==> config.mk <==
export PLATFORM = asap7
export DESIGN_NAME = cpu_run_ctrl
export DESIGN_NICKNAME = d
export VERILOG_FILES = /design/src/rtl/cpu_run_pkg.sv /design/src/rtl/cpu_run_watchdog.sv /design/src/rtl/cpu_run_ctrl.sv
export SDC_FILE = /design/constraint.sdc
export NUM_CORES = 1
export LEC_CHECK = 0
export BUFFER_PORTS_ARGS = -buffer_cell BUFx3_ASAP7_75t_R
export CORE_MARGIN = 1.2
export CORE_UTILIZATION = 30
export CORNER = WC
export DETAILED_ROUTE_END_ITERATION = 16
export REMOVE_ABC_BUFFERS = 1
export SLEW_MARGIN = 20
export SYNTH_ARGS = -nofsm -noshare
export SYNTH_HDL_FRONTEND = slang
export SYNTH_SLANG_ARGS = --single-unit
==> constraint.sdc <==
# times in ps, capacitances in fF
create_clock -name in_clk -period 715 [get_ports in_clk]
set_input_delay 214.5 -clock in_clk [delete_from_list [all_inputs] [get_ports in_clk]]
set_output_delay 214.5 -clock in_clk [all_outputs]
set_load 10 [all_outputs]
==> src/rtl/cpu_run_pkg.sv <==
// Shared state encoding and mailbox/config address offsets for the CPU run controller.
package cpu_run_pkg;

  typedef enum logic [2:0] {
    ST_IDLE,
    ST_LOAD0,
    ST_LOAD1,
    ST_RUN,
    ST_DONE,
    ST_TIMEOUT
  } state_e;

  localparam logic [31:0] RES_ATTEMPT_OFS = 32'h0;
  localparam logic [31:0] RES_BROKEN_OFS  = 32'h4;
  localparam logic [31:0] RES_LAST_OFS    = 32'h8;
  localparam logic [31:0] RES_HALT_OFS    = 32'hC;
  localparam logic [31:0] CFG_RES_OFS     = 32'h4;

endpackage

==> src/rtl/cpu_run_watchdog.sv <==
// RUN-cycle watchdog: saturating counter, one-cycle expired on the edge the count reaches the limit.
module cpu_run_watchdog #(
  parameter int TIMEOUT_CYCLES = 4096
) (
  input  logic clk,
  input  logic rst_n,
  input  logic clear,
  input  logic enable,
  output logic expired
);

  localparam int CW = $clog2(TIMEOUT_CYCLES + 1);
  localparam logic [CW-1:0] LIMIT = CW'(TIMEOUT_CYCLES);
  localparam logic [CW-1:0] LAST  = CW'(TIMEOUT_CYCLES - 1);

  logic [CW-1:0] cnt_q, cnt_d;

  always_comb begin
    cnt_d = cnt_q;
    if (clear) begin
      cnt_d = '0;
    end else if (enable && (cnt_q != LIMIT)) begin
      cnt_d = cnt_q + CW'(1);
    end
  end

  // The edge that moves the count onto LIMIT is the expiry edge.
  assign expired = enable && !clear && (cnt_q == LAST);

  always_ff @(posedge clk or negedge rst_n) begin
    if (!rst_n) begin
      cnt_q <= '0;
    end else begin
      cnt_q <= cnt_d;
    end
  end

endmodule

==> src/rtl/cpu_run_ctrl.sv <==
// Preloads egg-drop operands, releases the CPU, snoops mailbox stores and re-halts it.
// Optional watchdog/TIMEOUT state compiled in with CPU_RUN_WATCHDOG_EN.
module cpu_run_ctrl
  import cpu_run_pkg::*;
#(
  parameter logic [31:0] CFG_BASE       = 32'h0000_0100,
  parameter logic [31:0] RES_BASE       = 32'h0000_0200,
  parameter int          TIMEOUT_CYCLES = 4096
) (
  input  logic        in_clk,
  input  logic        in_rst_n,
  input  logic        in_start,
  input  logic [6:0]  in_floors_data,
  input  logic [6:0]  in_resistance_data,
  input  logic        cpu_mem_we,
  input  logic [31:0] cpu_mem_addr,
  input  logic [31:0] cpu_mem_wdata,
  output logic        cpu_rst_n,
  output logic        cfg_we,
  output logic [31:0] cfg_addr,
  output logic [31:0] cfg_wdata,
  output logic        busy,
  output logic        done,
  output logic        timeout,
  output logic [31:0] result_attempt_count,
  output logic [31:0] result_broken_count,
  output logic        result_is_last_broken
);

  state_e      state_q, state_d;
  logic [31:0] floors_q, floors_d, resist_q, resist_d;
  logic        cfg_we_q, cfg_we_d;
  logic [31:0] cfg_addr_q, cfg_addr_d, cfg_wdata_q, cfg_wdata_d;
  logic        cpu_rst_n_q, cpu_rst_n_d;
  logic [31:0] att_q, att_d, brk_q, brk_d;
  logic        last_q, last_d;

  logic start_ok, in_run, st_att, st_brk, st_last, st_halt, wd_expired;

  assign start_ok = in_start && (state_q inside {ST_IDLE, ST_DONE, ST_TIMEOUT});
  assign in_run   = (state_q == ST_RUN);
  assign st_att   = in_run && cpu_mem_we && (cpu_mem_addr == RES_BASE + RES_ATTEMPT_OFS);
  assign st_brk   = in_run && cpu_mem_we && (cpu_mem_addr == RES_BASE + RES_BROKEN_OFS);
  assign st_last  = in_run && cpu_mem_we && (cpu_mem_addr == RES_BASE + RES_LAST_OFS);
  assign st_halt  = in_run && cpu_mem_we && (cpu_mem_addr == RES_BASE + RES_HALT_OFS)
                    && (cpu_mem_wdata != 32'h0);

`ifdef CPU_RUN_WATCHDOG_EN
  cpu_run_watchdog #(
    .TIMEOUT_CYCLES(TIMEOUT_CYCLES)
  ) u_watchdog (
    .clk    (in_clk),
    .rst_n  (in_rst_n),
    .clear  (!in_run),
    .enable (in_run),
    .expired(wd_expired)
  );
`else
  assign wd_expired = 1'b0;
`endif

  always_ff @(posedge in_clk or negedge in_rst_n) begin
    if (!in_rst_n) begin
      state_q <= ST_IDLE;
    end else begin
      state_q <= state_d;
    end
  end

  always_comb begin
    state_d = state_q;
    unique case (state_q)
      ST_IDLE, ST_DONE, ST_TIMEOUT: if (start_ok) state_d = ST_LOAD0;
      ST_LOAD0:                     state_d = ST_LOAD1;
      ST_LOAD1:                     state_d = ST_RUN;
      // Halt beats a watchdog expiry on the same edge.
      ST_RUN: begin
        if (st_halt)         state_d = ST_DONE;
        else if (wd_expired) state_d = ST_TIMEOUT;
      end
      default:                      state_d = ST_IDLE;
    endcase
  end

  always_comb begin
    busy        = state_q inside {ST_LOAD0, ST_LOAD1, ST_RUN};
    done        = (state_q == ST_DONE);
`ifdef CPU_RUN_WATCHDOG_EN
    timeout     = (state_q == ST_TIMEOUT);
`else
    timeout     = 1'b0;
`endif
    cfg_we_d    = 1'b0;
    cfg_addr_d  = 32'h0;
    cfg_wdata_d = 32'h0;
    if (state_d == ST_LOAD0) begin
      cfg_we_d    = 1'b1;
      cfg_addr_d  = CFG_BASE;
      cfg_wdata_d = floors_d;
    end else if (state_d == ST_LOAD1) begin
      cfg_we_d    = 1'b1;
      cfg_addr_d  = CFG_BASE + CFG_RES_OFS;
      cfg_wdata_d = resist_d;
    end
    // Release only after a full cycle in RUN, so both preload writes have landed.
    cpu_rst_n_d = in_run && (state_d == ST_RUN);
  end

  always_comb begin
    floors_d = start_ok ? {25'h0, in_floors_data}     : floors_q;
    resist_d = start_ok ? {25'h0, in_resistance_data} : resist_q;
    att_d    = att_q;
    brk_d    = brk_q;
    last_d   = last_q;
    if (start_ok) begin
      att_d  = 32'h0;
      brk_d  = 32'h0;
      last_d = 1'b0;
    end else begin
      if (st_att)  att_d  = cpu_mem_wdata;
      if (st_brk)  brk_d  = cpu_mem_wdata;
      if (st_last) last_d = cpu_mem_wdata[0];
    end
  end

  always_ff @(posedge in_clk or negedge in_rst_n) begin
    if (!in_rst_n) begin
      floors_q    <= 32'h0;
      resist_q    <= 32'h0;
      cfg_we_q    <= 1'b0;
      cfg_addr_q  <= 32'h0;
      cfg_wdata_q <= 32'h0;
      cpu_rst_n_q <= 1'b0;
      att_q       <= 32'h0;
      brk_q       <= 32'h0;
      last_q      <= 1'b0;
    end else begin
      floors_q    <= floors_d;
      resist_q    <= resist_d;
      cfg_we_q    <= cfg_we_d;
      cfg_addr_q  <= cfg_addr_d;
      cfg_wdata_q <= cfg_wdata_d;
      cpu_rst_n_q <= cpu_rst_n_d;
      att_q       <= att_d;
      brk_q       <= brk_d;
      last_q      <= last_d;
    end
  end

  assign cpu_rst_n             = cpu_rst_n_q;
  assign cfg_we                = cfg_we_q;
  assign cfg_addr              = cfg_addr_q;
  assign cfg_wdata             = cfg_wdata_q;
  assign result_attempt_count  = att_q;
  assign result_broken_count   = brk_q;
  assign result_is_last_broken = last_q;

endmodule

# Yosys cells after proc, flatten, opt, wreduce, memory -nomap -nowiden
# Index checks and enable logic that the tools add are counted.
[totals]
ff_bits = 198
inputBits = 82
output_inout_bits = 134
word_cells = 55
[op_classes]
n_eq_ne = 12
muxes = 17
n_reduce_logical = 16
[ops]
columns = ["cell", "n"]
rows = [
  ["two-way mux 32 bit", 8],
  ["equality test 32 x 10 -> 1 bit, second input constant", 4],
  ["nonzero test 32 bit", 1],
  ["two-way mux 9 bit", 2],
  ["equality test 3 x 2 -> 1 bit, second input constant", 4],
  ["case mux 3 bit (4 select lines)", 1],
  ["logical AND 1 bit", 8],
  ["equality test 3 x 1 -> 1 bit, second input constant", 2],
  ["equality test 3 bit, second input constant", 2],
  ["two-way mux 3 bit", 2],
  ["nonzero test 2 bit", 3],
  ["nonzero test 3 bit", 2],
  ["two-way mux 1 bit", 4],
  ["logical NOT 3 bit", 1],
  ["OR reduction 3 bit", 1],
]

# Longest topological paths before layout
# Gate-level depths: netlist of run 1.
[logic_depth]
ltp_word = 9
ltp_mapped = 7
mapped_depth_nobuf = 5

# Least setup slack after synthesis of run 1
# No wires, ideal clock.
[synth_path]
path_type = "in2reg"
startpoint = "input cpu_mem_addr[15]"
endpoint = "register att_q[10] (netlist: result_attempt_count[10])"
setup_ps = 34.2
arrival_time_ps = 560.8
t_required_ps = 680.8
slack_ps = 119.9
path_stages = 6
path_buffers = 1
cell_sequence = "OR4x1 OR5x1 NOR3x1 AND4x1 BUFx3 AO22x2"
[synth_between]
elab_chain_cells = 3
[synth_lines]
columns = ["element", "line_no", "source"]
rows = [
  ["start: declaration", "cpu_run_ctrl.sv:16", "input logic [31:0] cpu_mem_addr,"],
  ["equality test 32 x 10 -> 1 bit", "cpu_run_ctrl.sv:42", "assign st_att = in_run && cpu_mem_we && (cpu_mem_addr == RES_BASE + RES_ATTEMPT_OFS);"],
  ["logical AND 1 bit", "cpu_run_ctrl.sv:42", ""],
  ["nonzero test 2 bit (no line)", "-", ""],
  ["end signal: assignment", "cpu_run_ctrl.sv:144", "att_q <= att_d;"],
  ["end: declaration", "cpu_run_ctrl.sv:35", "logic [31:0] att_q, att_d, brk_q, brk_d;"],
]
# No other way between the ends.
# A chain may end at the register's enable or synchronous reset.

# Final worst setup path of run 1
[layout_path]
startpoint = "register state_q[1]"
endpoint = "output busy"
[layout_between]
elab_chain_cells = 2
word_cells_on_any_way = 4
classes_between = "3 x eq/ne; 1 x reduce/logical"
[layout_lines]
columns = ["element", "line_no", "source"]
rows = [
  ["start: declaration", "cpu_run_ctrl.sv:30", "state_e state_q, state_d;"],
  ["start signal: assignment", "cpu_run_ctrl.sv:66", "state_q <= state_d;"],
  ["equality test 3 x 1 -> 1 bit / equality test 3 x 2 -> 1 bit (equally long branches)", "cpu_run_ctrl.sv:86", "busy = state_q inside {ST_LOAD0, ST_LOAD1, ST_RUN};"],
  ["nonzero test 3 bit (*)", "cpu_run_ctrl.sv:86", ""],
  ["end: declaration", "cpu_run_ctrl.sv:22", "output logic busy,"],
]
# Mark *: on every way between the ends. The rest lies on a longest branch, timed or not.

==> results of run 1 <==
final timing paths:
kind	start	end	depth (start not counted)
hold reg to reg	resist_q[10]$_DFF_PN0_	cfg_wdata[10]$_DFF_PN0_	1
setup / recovery	state_q[1]$_DFF_PN0_	busy	3
setup reg to reg	state_q[1]$_DFF_PN0_	result_attempt_count[12]$_DFFE_PN0P_	4
max in group asynchronous	in_rst_n	result_broken_count[29]$_DFFE_PN0P_	2
hold / removal	resist_q[10]$_DFF_PN0_	cfg_wdata[10]$_DFF_PN0_	1
min in group asynchronous	in_rst_n	result_attempt_count[17]$_DFFE_PN0P_	1
layout make-up:
type | instances | area, sq um | share of cell area
clock inverter | 12 | 1.34 | 0.0115
tie | 166 | 7.26 | 0.0622
timing repair buffer | 196 | 17.5 | 0.150
clock buffer | 20 | 3.82 | 0.0327
multi-input combinational | 279 | 27.3 | 0.234
sequential | 135 | 51.2 | 0.438
inverter | 108 | 4.72 | 0.0404
tap | 126 | 3.67 | 0.0315
cell families (layout without fill, tap and decap cells):
group / count (synthesis) / count (layout) / synth area share
AO/OA/AOI/OAI: 85 / 85 / 0.109
other: 2 / 166 / 0.000984
AND/OR/NAND/NOR: 194 / 194 / 0.198
buffers and inverters: 183 / 336 / 0.116
flip-flops: 135 / 135 / 0.575
power by group:
part           leakage [nW]  internal (W)   total, W  switching [W]
logic                   835     0.0000311  0.0000929      0.0000610
registers               283      0.000135   0.000145     0.00000924
clock network          96.9     0.0000938   0.000169      0.0000755
total                  1220      0.000260   0.000407       0.000146
stage by stage:
step	util	power [W]	setup TNS, ps	hold slack, ps
global placement	0.382	0.000240	0	90.0
finish	0.400	0.000407	0	81.3
detailed placement	0.382	0.000240	0	89.8
CTS	0.400	0.000411	0	82.3
global route	0.400	0.000421	0	85.1
floorplan	-	0.000211	-2948	88.3
layer usage:
| metal | vias up | GRT usage |
|---|---|---|
| M7 | - | 0 |
| M6 | 0 | 0 |
| M5 | 0 | 0.0280 |
| M4 | 134 | 0.0260 |
| M3 | 389 | 0.127 |
| M2 | 3357 | 0.141 |
| M1 | 2290 | - |
worst max-delay path, delay by kind of cell (launching register included):
family	cells	cell delay [ps]
buffers and inverters	1	48
DFF	1	153
and+or+nand+nor	2	111
registers in the layout (all words and copies together), names as in the netlist:
signal and count:
cfg_addr 2, cfg_wdata 32, cpu_rst_n 1, resist_q 32, result_attempt_count 32, result_broken_count 32, result_is_last_broken 1, state_q 3
placed cells by master, fill, tap and decap left out, types with 3 or more instances in the layout:
cell,n
AND2x2,3
AND3x1,32
AO21x1,34
AO22x2,30
AO32x1,7
BUFx10,17
BUFx2,3
BUFx3,186
BUFx5,4
BUFx6f,4
DFFASRHQNx1,135
INVx1,108
INVx3,4
INVx6,3
NAND2x1,12
NOR2x1,117
NOR3x1,3
OA211x2,5
OA21x2,8
OR3x1,5
OR4x1,13
OR5x1,4
TIEHIx1,135
TIELOx1,31
==> summary.md, run 1 <==
| Metric | Value |
|---|---|
| Cells along the critical path | NAND2x1 -> AND2x2 -> BUFx3 |
| Syn-to-layout area delta | 31.3% |
| Worst rel slew slack | 0.284 |
| Drt pass-1 iters | 3 |
| Vias | 6170 |
| Vias in the first global route | 6001 |
| Die Footprint | 385 sq um |
| Highest metal used | M5 |
| Ys flop type | DFFASRHQNx1 |
| Share of cells above drive strength 1 | 0.302 |
| CP arrival | 435 ps |
| Syn Inst Count | 599 |
| Critical path peak fanout | 14 |
| PwrDens | 3480 nW/um^2 |
| Starting density of the core | 0.304 |
| Worst-Margin Slew | 229 ps |
| Row count | 63 |
| Synth top cells by count | 135 x DFFASRHQNx1, 117 x NOR2x1, 108 x INVx1 |
| FMAX | 1540 MHz |
| M4 WL | 187 um |
| Root Driver | BUFx4 |
| H-tree levels | 4 |
| Distinct cell type count after synthesis | 24 |
| Num CTS Buffers | 17 |
| Crit path capture type | primary output |
| CP startpoint kind | flip-flop |
| Core area | 292 sq um |
| Post-synth top area share | 0.575 |
| Seq/Total Area, Yosys | 0.575 |
| Period minus WS final | 650 ps |
| Max incr delay on CP | 153 ps |
| Setup repair bufs after CTS | 0 |
| Post-CTS sizing | 0 |
| Max VDD drop | 1.12 mV |
| Synthesized cell area | 88.9 sq um |
| Final hold vios | 0 |
| M2 Wirelength | 778 um |
| Largest net degree at the start of global routing | 86 |
| Max Cap Viol | 0 |
| Clock Latency Late Sink | 123 ps |
| Die extent in x | 19.6 um |
| Hold Crit Class | reg2reg |
| Ys async rst share | 1.00 |
| Post-route ant nets | 0 |
| Pre-CTS setup slack | 59.5 ps |
| CTS tree | built |
| Top cell type by total area after synthesis | DFFASRHQNx1 |
| DRC viols | 0 |
| Setup violations, final | 0 |
| Routed vias/inst | 5.92 |
| Post-Place Cells | 1010 |
| Post-Layout Cell Count | 1042 |
| HPWL Detailed | 1510 um |
| GRT Residual Overflow | 0 |
| Post-Route Skew | 8.99 ps |
| DRT iter0 DRCs | 94 |
| Avg WL per Cell | 1.97 um |
| Syn avg cell area | 0.148 sq um |
| Synth area leaders | DFFASRHQNx1 58%, NOR2x1 12%, BUFx2 5.7% |
| Clock buffer depth | 2 |
| IO Port Bufs | 184 |
| Critical path class | reg2out |
| Top-count cell post-synth | DFFASRHQNx1 |
| Nets | 985 |
| CP max-delay cell | DFFASRHQNx1 |
| Routed WL | 2060 um |
| Fill cells | 1526 |
| LEAKAGE | 1220 nW |
| # IOs | 216 |
| Status | finished clean |
| Data required time of the critical path | 500 ps |
| Dpl cell area | 112 sq um |
| Synth warn | 1 |
| Post-Layout Inst Area | 117 sq um |
| Die Ht | 19.6 um |
| Yosys reg bits | 135 |
| Fin crit share | 0.909 |
| Pins Over Slew Limit | 0 |
| Reg2reg setup slack | 205 ps |
| Final antenna diode count | 0 |
| PnR worst setup slack | 65.1 ps |
| Sink Count | 135 |
| Gr usage total | 0.0654 |
| RSZ-0062 raised after global routing | no |
| DR WL M3 | 958 um |
| Hold buffer count at cts | 0 |
| Gpl congestion | 0.527 |
| Worst-path clk slew | 22 ps |
| First-pass GRT wire length | 3170 um |
Power figures use the tool's default switching activity.
==> inputs of run 2 (changes only) <==
--- a/config.mk
+++ b/config.mk
@@ -5,6 +5,7 @@
 export SDC_FILE = /design/constraint.sdc
 export NUM_CORES = 1
 export LEC_CHECK = 0
+export ABC_AREA = 1
 export BUFFER_PORTS_ARGS = -buffer_cell BUFx3_ASAP7_75t_R
 export CORE_MARGIN = 1.2
 export CORE_UTILIZATION = 30
==> run 2 against run 1 <==
First-iteration DRC count up 15%. Power up 24%. Non-clock buffer count up 2. Register-to-register slack worse by 29 ps.
==> summary.md, run 2 <==
| Metric | Value |
|---|---|
| Reg2reg setup slack | 175 ps (was 205 ps) |
| Hold Crit Class | reg2reg (unchanged) |
| Critical Path Source | state_q[1]$_DFF_PN0_ (unchanged) |
| Yosys reg bits | 135 (unchanged) |
| Synth area leaders | DFFASRHQNx1 47%, NAND3x1 10%, NOR2x1 9.4% (was DFFASRHQNx1 58%, NOR2x1 12%, BUFx2 5.7%) |
| Nets | 1141 (was 985) |
| Critical path peak fanout | 12 (was 14) |
| Core area | 352 sq um (was 292 sq um) |
| Critical path class | reg2out (unchanged) |
| Post-route ant nets | 0 (unchanged) |
| Vias in the first global route | 6700 (was 6001) |
| Avg WL per Cell | 1.94 um (was 1.97 um) |
| Syn avg cell area | 0.144 sq um (was 0.148 sq um) |
| Row count | 69 (was 63) |
| Total power | 0.000503 W (was 0.000407 W) |
| Routed vias/inst | 5.75 (was 5.92) |
| # IOs | 216 (unchanged) |
| Top cell type by total area after synthesis | DFFASRHQNx1 (unchanged) |
| Commonest non-fill, non-tap cell in the layout | BUFx3 (unchanged) |
| Syn Inst Count | 747 (was 599) |
| Post-Route Skew | 7.89 ps (was 8.99 ps) |
| Vias | 6951 (was 6170) |
| Seq/Total Area, Yosys | 0.475 (was 0.575) |
| Die extent in x | 21.4 um (was 19.6 um) |
| Share of cells above drive strength 1 | 0.292 (was 0.302) |
| Distinct cell type count after synthesis | 27 (was 24) |
| Starting density of the core | 0.306 (was 0.304) |
| DRC viols | 0 (unchanged) |
| Worst r2r path cells | 6 (was 4) |
| Dpl cell area | 131 sq um (was 112 sq um) |
| Setup repair bufs after CTS | 0 (unchanged) |
| Die Ht | 21.4 um (was 19.6 um) |
| Drt pass-1 iters | 3 (unchanged) |
| CP Capture Point | busy (unchanged) |
| Synth top cells by count | 135 x DFFASRHQNx1, 127 x INVx1, 116 x NOR2x1 (was 135 x DFFASRHQNx1, 117 x NOR2x1, 108 x INVx1) |
| DRT iter0 DRCs | 108 (was 94) |
| FMAX | 1560 MHz (was 1540 MHz) |
| Worst rel slew slack | 0.278 (was 0.284) |
| IO Port Bufs | 184 (unchanged) |
| Largest net degree at the start of global routing | 71 (was 86) |
| Commonest cells after routing, fill and taps aside | 187 x BUFx3, 135 x DFFASRHQNx1, 135 x TIEHIx1 (was 186 x BUFx3, 135 x DFFASRHQNx1, 135 x TIEHIx1) |
| Top-count cell post-synth | DFFASRHQNx1 (unchanged) |
| Worst-Margin Slew | 231 ps (was 229 ps) |
| Pins Over Slew Limit | 0 (unchanged) |
| Max VDD drop | 1.35 mV (was 1.12 mV) |
| Fin crit share | 0.898 (was 0.909) |
| Ys async rst share | 1.00 (unchanged) |
| Routed WL | 2350 um (was 2060 um) |
| Data required time of the critical path | 500 ps (about the same) |
| Post-synth top area share | 0.475 (was 0.575) |
| Clock Latency Late Sink | 123 ps (about the same) |
| LEAKAGE | 1510 nW (was 1220 nW) |
| RSZ-0062 raised after global routing | no (unchanged) |
| Status | finished clean (unchanged) |
| CTS tree | built (unchanged) |
| Post-Layout Inst Area | 136 sq um (was 117 sq um) |
| Syn-to-layout area delta | 26.2% (was 31.3%) |
| Post-CTS sizing | 0 (unchanged) |
| Crit path capture type | primary output (unchanged) |
| GRT Residual Overflow | 0 (unchanged) |
| CP arrival | 428 ps (was 435 ps) |
| CP startpoint kind | flip-flop (unchanged) |
| Synthesized cell area | 108 sq um (was 88.9 sq um) |
| Num CTS Buffers | 17 (unchanged) |
| Final hold vios | 0 (unchanged) |
| Finished Core Util | 0.386 (was 0.400) |
| HPWL Detailed | 1780 um (was 1510 um) |
| H-tree levels | 4 (unchanged) |
| Period minus WS final | 642 ps (was 650 ps) |
| Synth warn | 1 (unchanged) |
| Ys flop type | DFFASRHQNx1 (unchanged) |
| Gr usage total | 0.0638 (was 0.0654) |
| Max Cap Viol | 0 (unchanged) |
| Sink Count | 135 (unchanged) |
| Gpl congestion | 0.546 (was 0.527) |
| R2r endpoint | result_broken_count[25]$_DFFE_PN0P_ (was result_attempt_count[12]$_DFFE_PN0P_) |
| Reg2reg start | state_q[1]$_DFF_PN0_ (unchanged) |
| Worst-path clk slew | 23 ps (was 22 ps) |
| Die Footprint | 456 sq um (was 385 sq um) |
| Setup violations, final | 0 (unchanged) |
| Hold buffer count at cts | 0 (unchanged) |
| PwrDens | 3700 nW/um^2 (was 3480 nW/um^2) |
| Clock buffer depth | 2 (unchanged) |
| Root Driver | BUFx4 (unchanged) |
| First-pass GRT wire length | 3660 um (was 3170 um) |
| Final antenna diode count | 0 (unchanged) |
run 2: cells by family after synthesis:
logic type / count (synthesis) / synth area share
AO/OA/AOI/OAI: 47 / 0.0503
flip-flops: 135 / 0.475
AND/OR/NAND/NOR: 365 / 0.368
other: 2 / 0.000812
buffers and inverters: 198 / 0.107
run 2: layer usage:
| layer | wire length [um] | up-vias | global-route usage |
|---|---|---|---|
| M2 | 897 | 3788 | 0.138 |
| M4 | 200 | 145 | 0.0270 |
| M1 | - | 2673 | - |
| M3 | 1100 | 343 | 0.121 |
| M5 | 152 | 2 | 0.0287 |
| M7 | 0 | - | 0 |
| M6 | 0 | 0 | 0 |
run 2: worst max-delay path: stages, from the launching register on:
cell         delay (ps)
DFFASRHQNx1         127
INVx1                82
AO21x1               45
BUFx3                47
run 2: how the worst min path moves through the flow:
stage	slack [ps]	endpoint	cells past startpoint	startpoint
floorplan	80	result_broken_count[10]$_DFFE_PN0P_	1	result_broken_count[10]$_DFFE_PN0P_
global placement	82	result_broken_count[5]$_DFFE_PN0P_	1	result_broken_count[5]$_DFFE_PN0P_
CTS	83	result_broken_count[28]$_DFFE_PN0P_	1	result_broken_count[28]$_DFFE_PN0P_
finish	81	result_broken_count[10]$_DFFE_PN0P_	1	result_broken_count[10]$_DFFE_PN0P_
detailed placement	82	result_broken_count[24]$_DFFE_PN0P_	1	result_broken_count[24]$_DFFE_PN0P_
global route	84	result_broken_count[10]$_DFFE_PN0P_	1	result_broken_count[10]$_DFFE_PN0P_
run 2: per-stage QoR:
stage | setup TNS (ps) | hold slack, ps | worst slack, ps | std cells
final | 0 | 81.4 | 72.7 | 1208
after global routing | 0 | 83.7 | 46.7 | 1208
after CTS | 0 | 82.7 | 64.2 | 1206
after detailed placement | 0 | 82.3 | 108 | 1176
after global placement | 0 | 82.3 | 115 | 1176
after floorplan | -11983 | 79.6 | -278 | 842
run 2: cell type report:
cell class,count,area [sq um]
Tap cell,138,4.02
Sequential cell,135,51.2
Multi-Input combinational cell,412,45.0
Tie cell,166,7.26
Inverter,129,5.73
Clock buffer,21,4.13
Fill cell,1805,216
Clock inverter,9,0.816
Timing Repair Buffer,198,17.9
run 2: report_power, final:
part	switching, W	internal [W]	total, W
combinational	0.000129	0.0000527	0.000182
sequential	0.0000120	0.000138	0.000150
clock	0.0000715	0.0000987	0.000170
total	0.000212	0.000289	0.000503
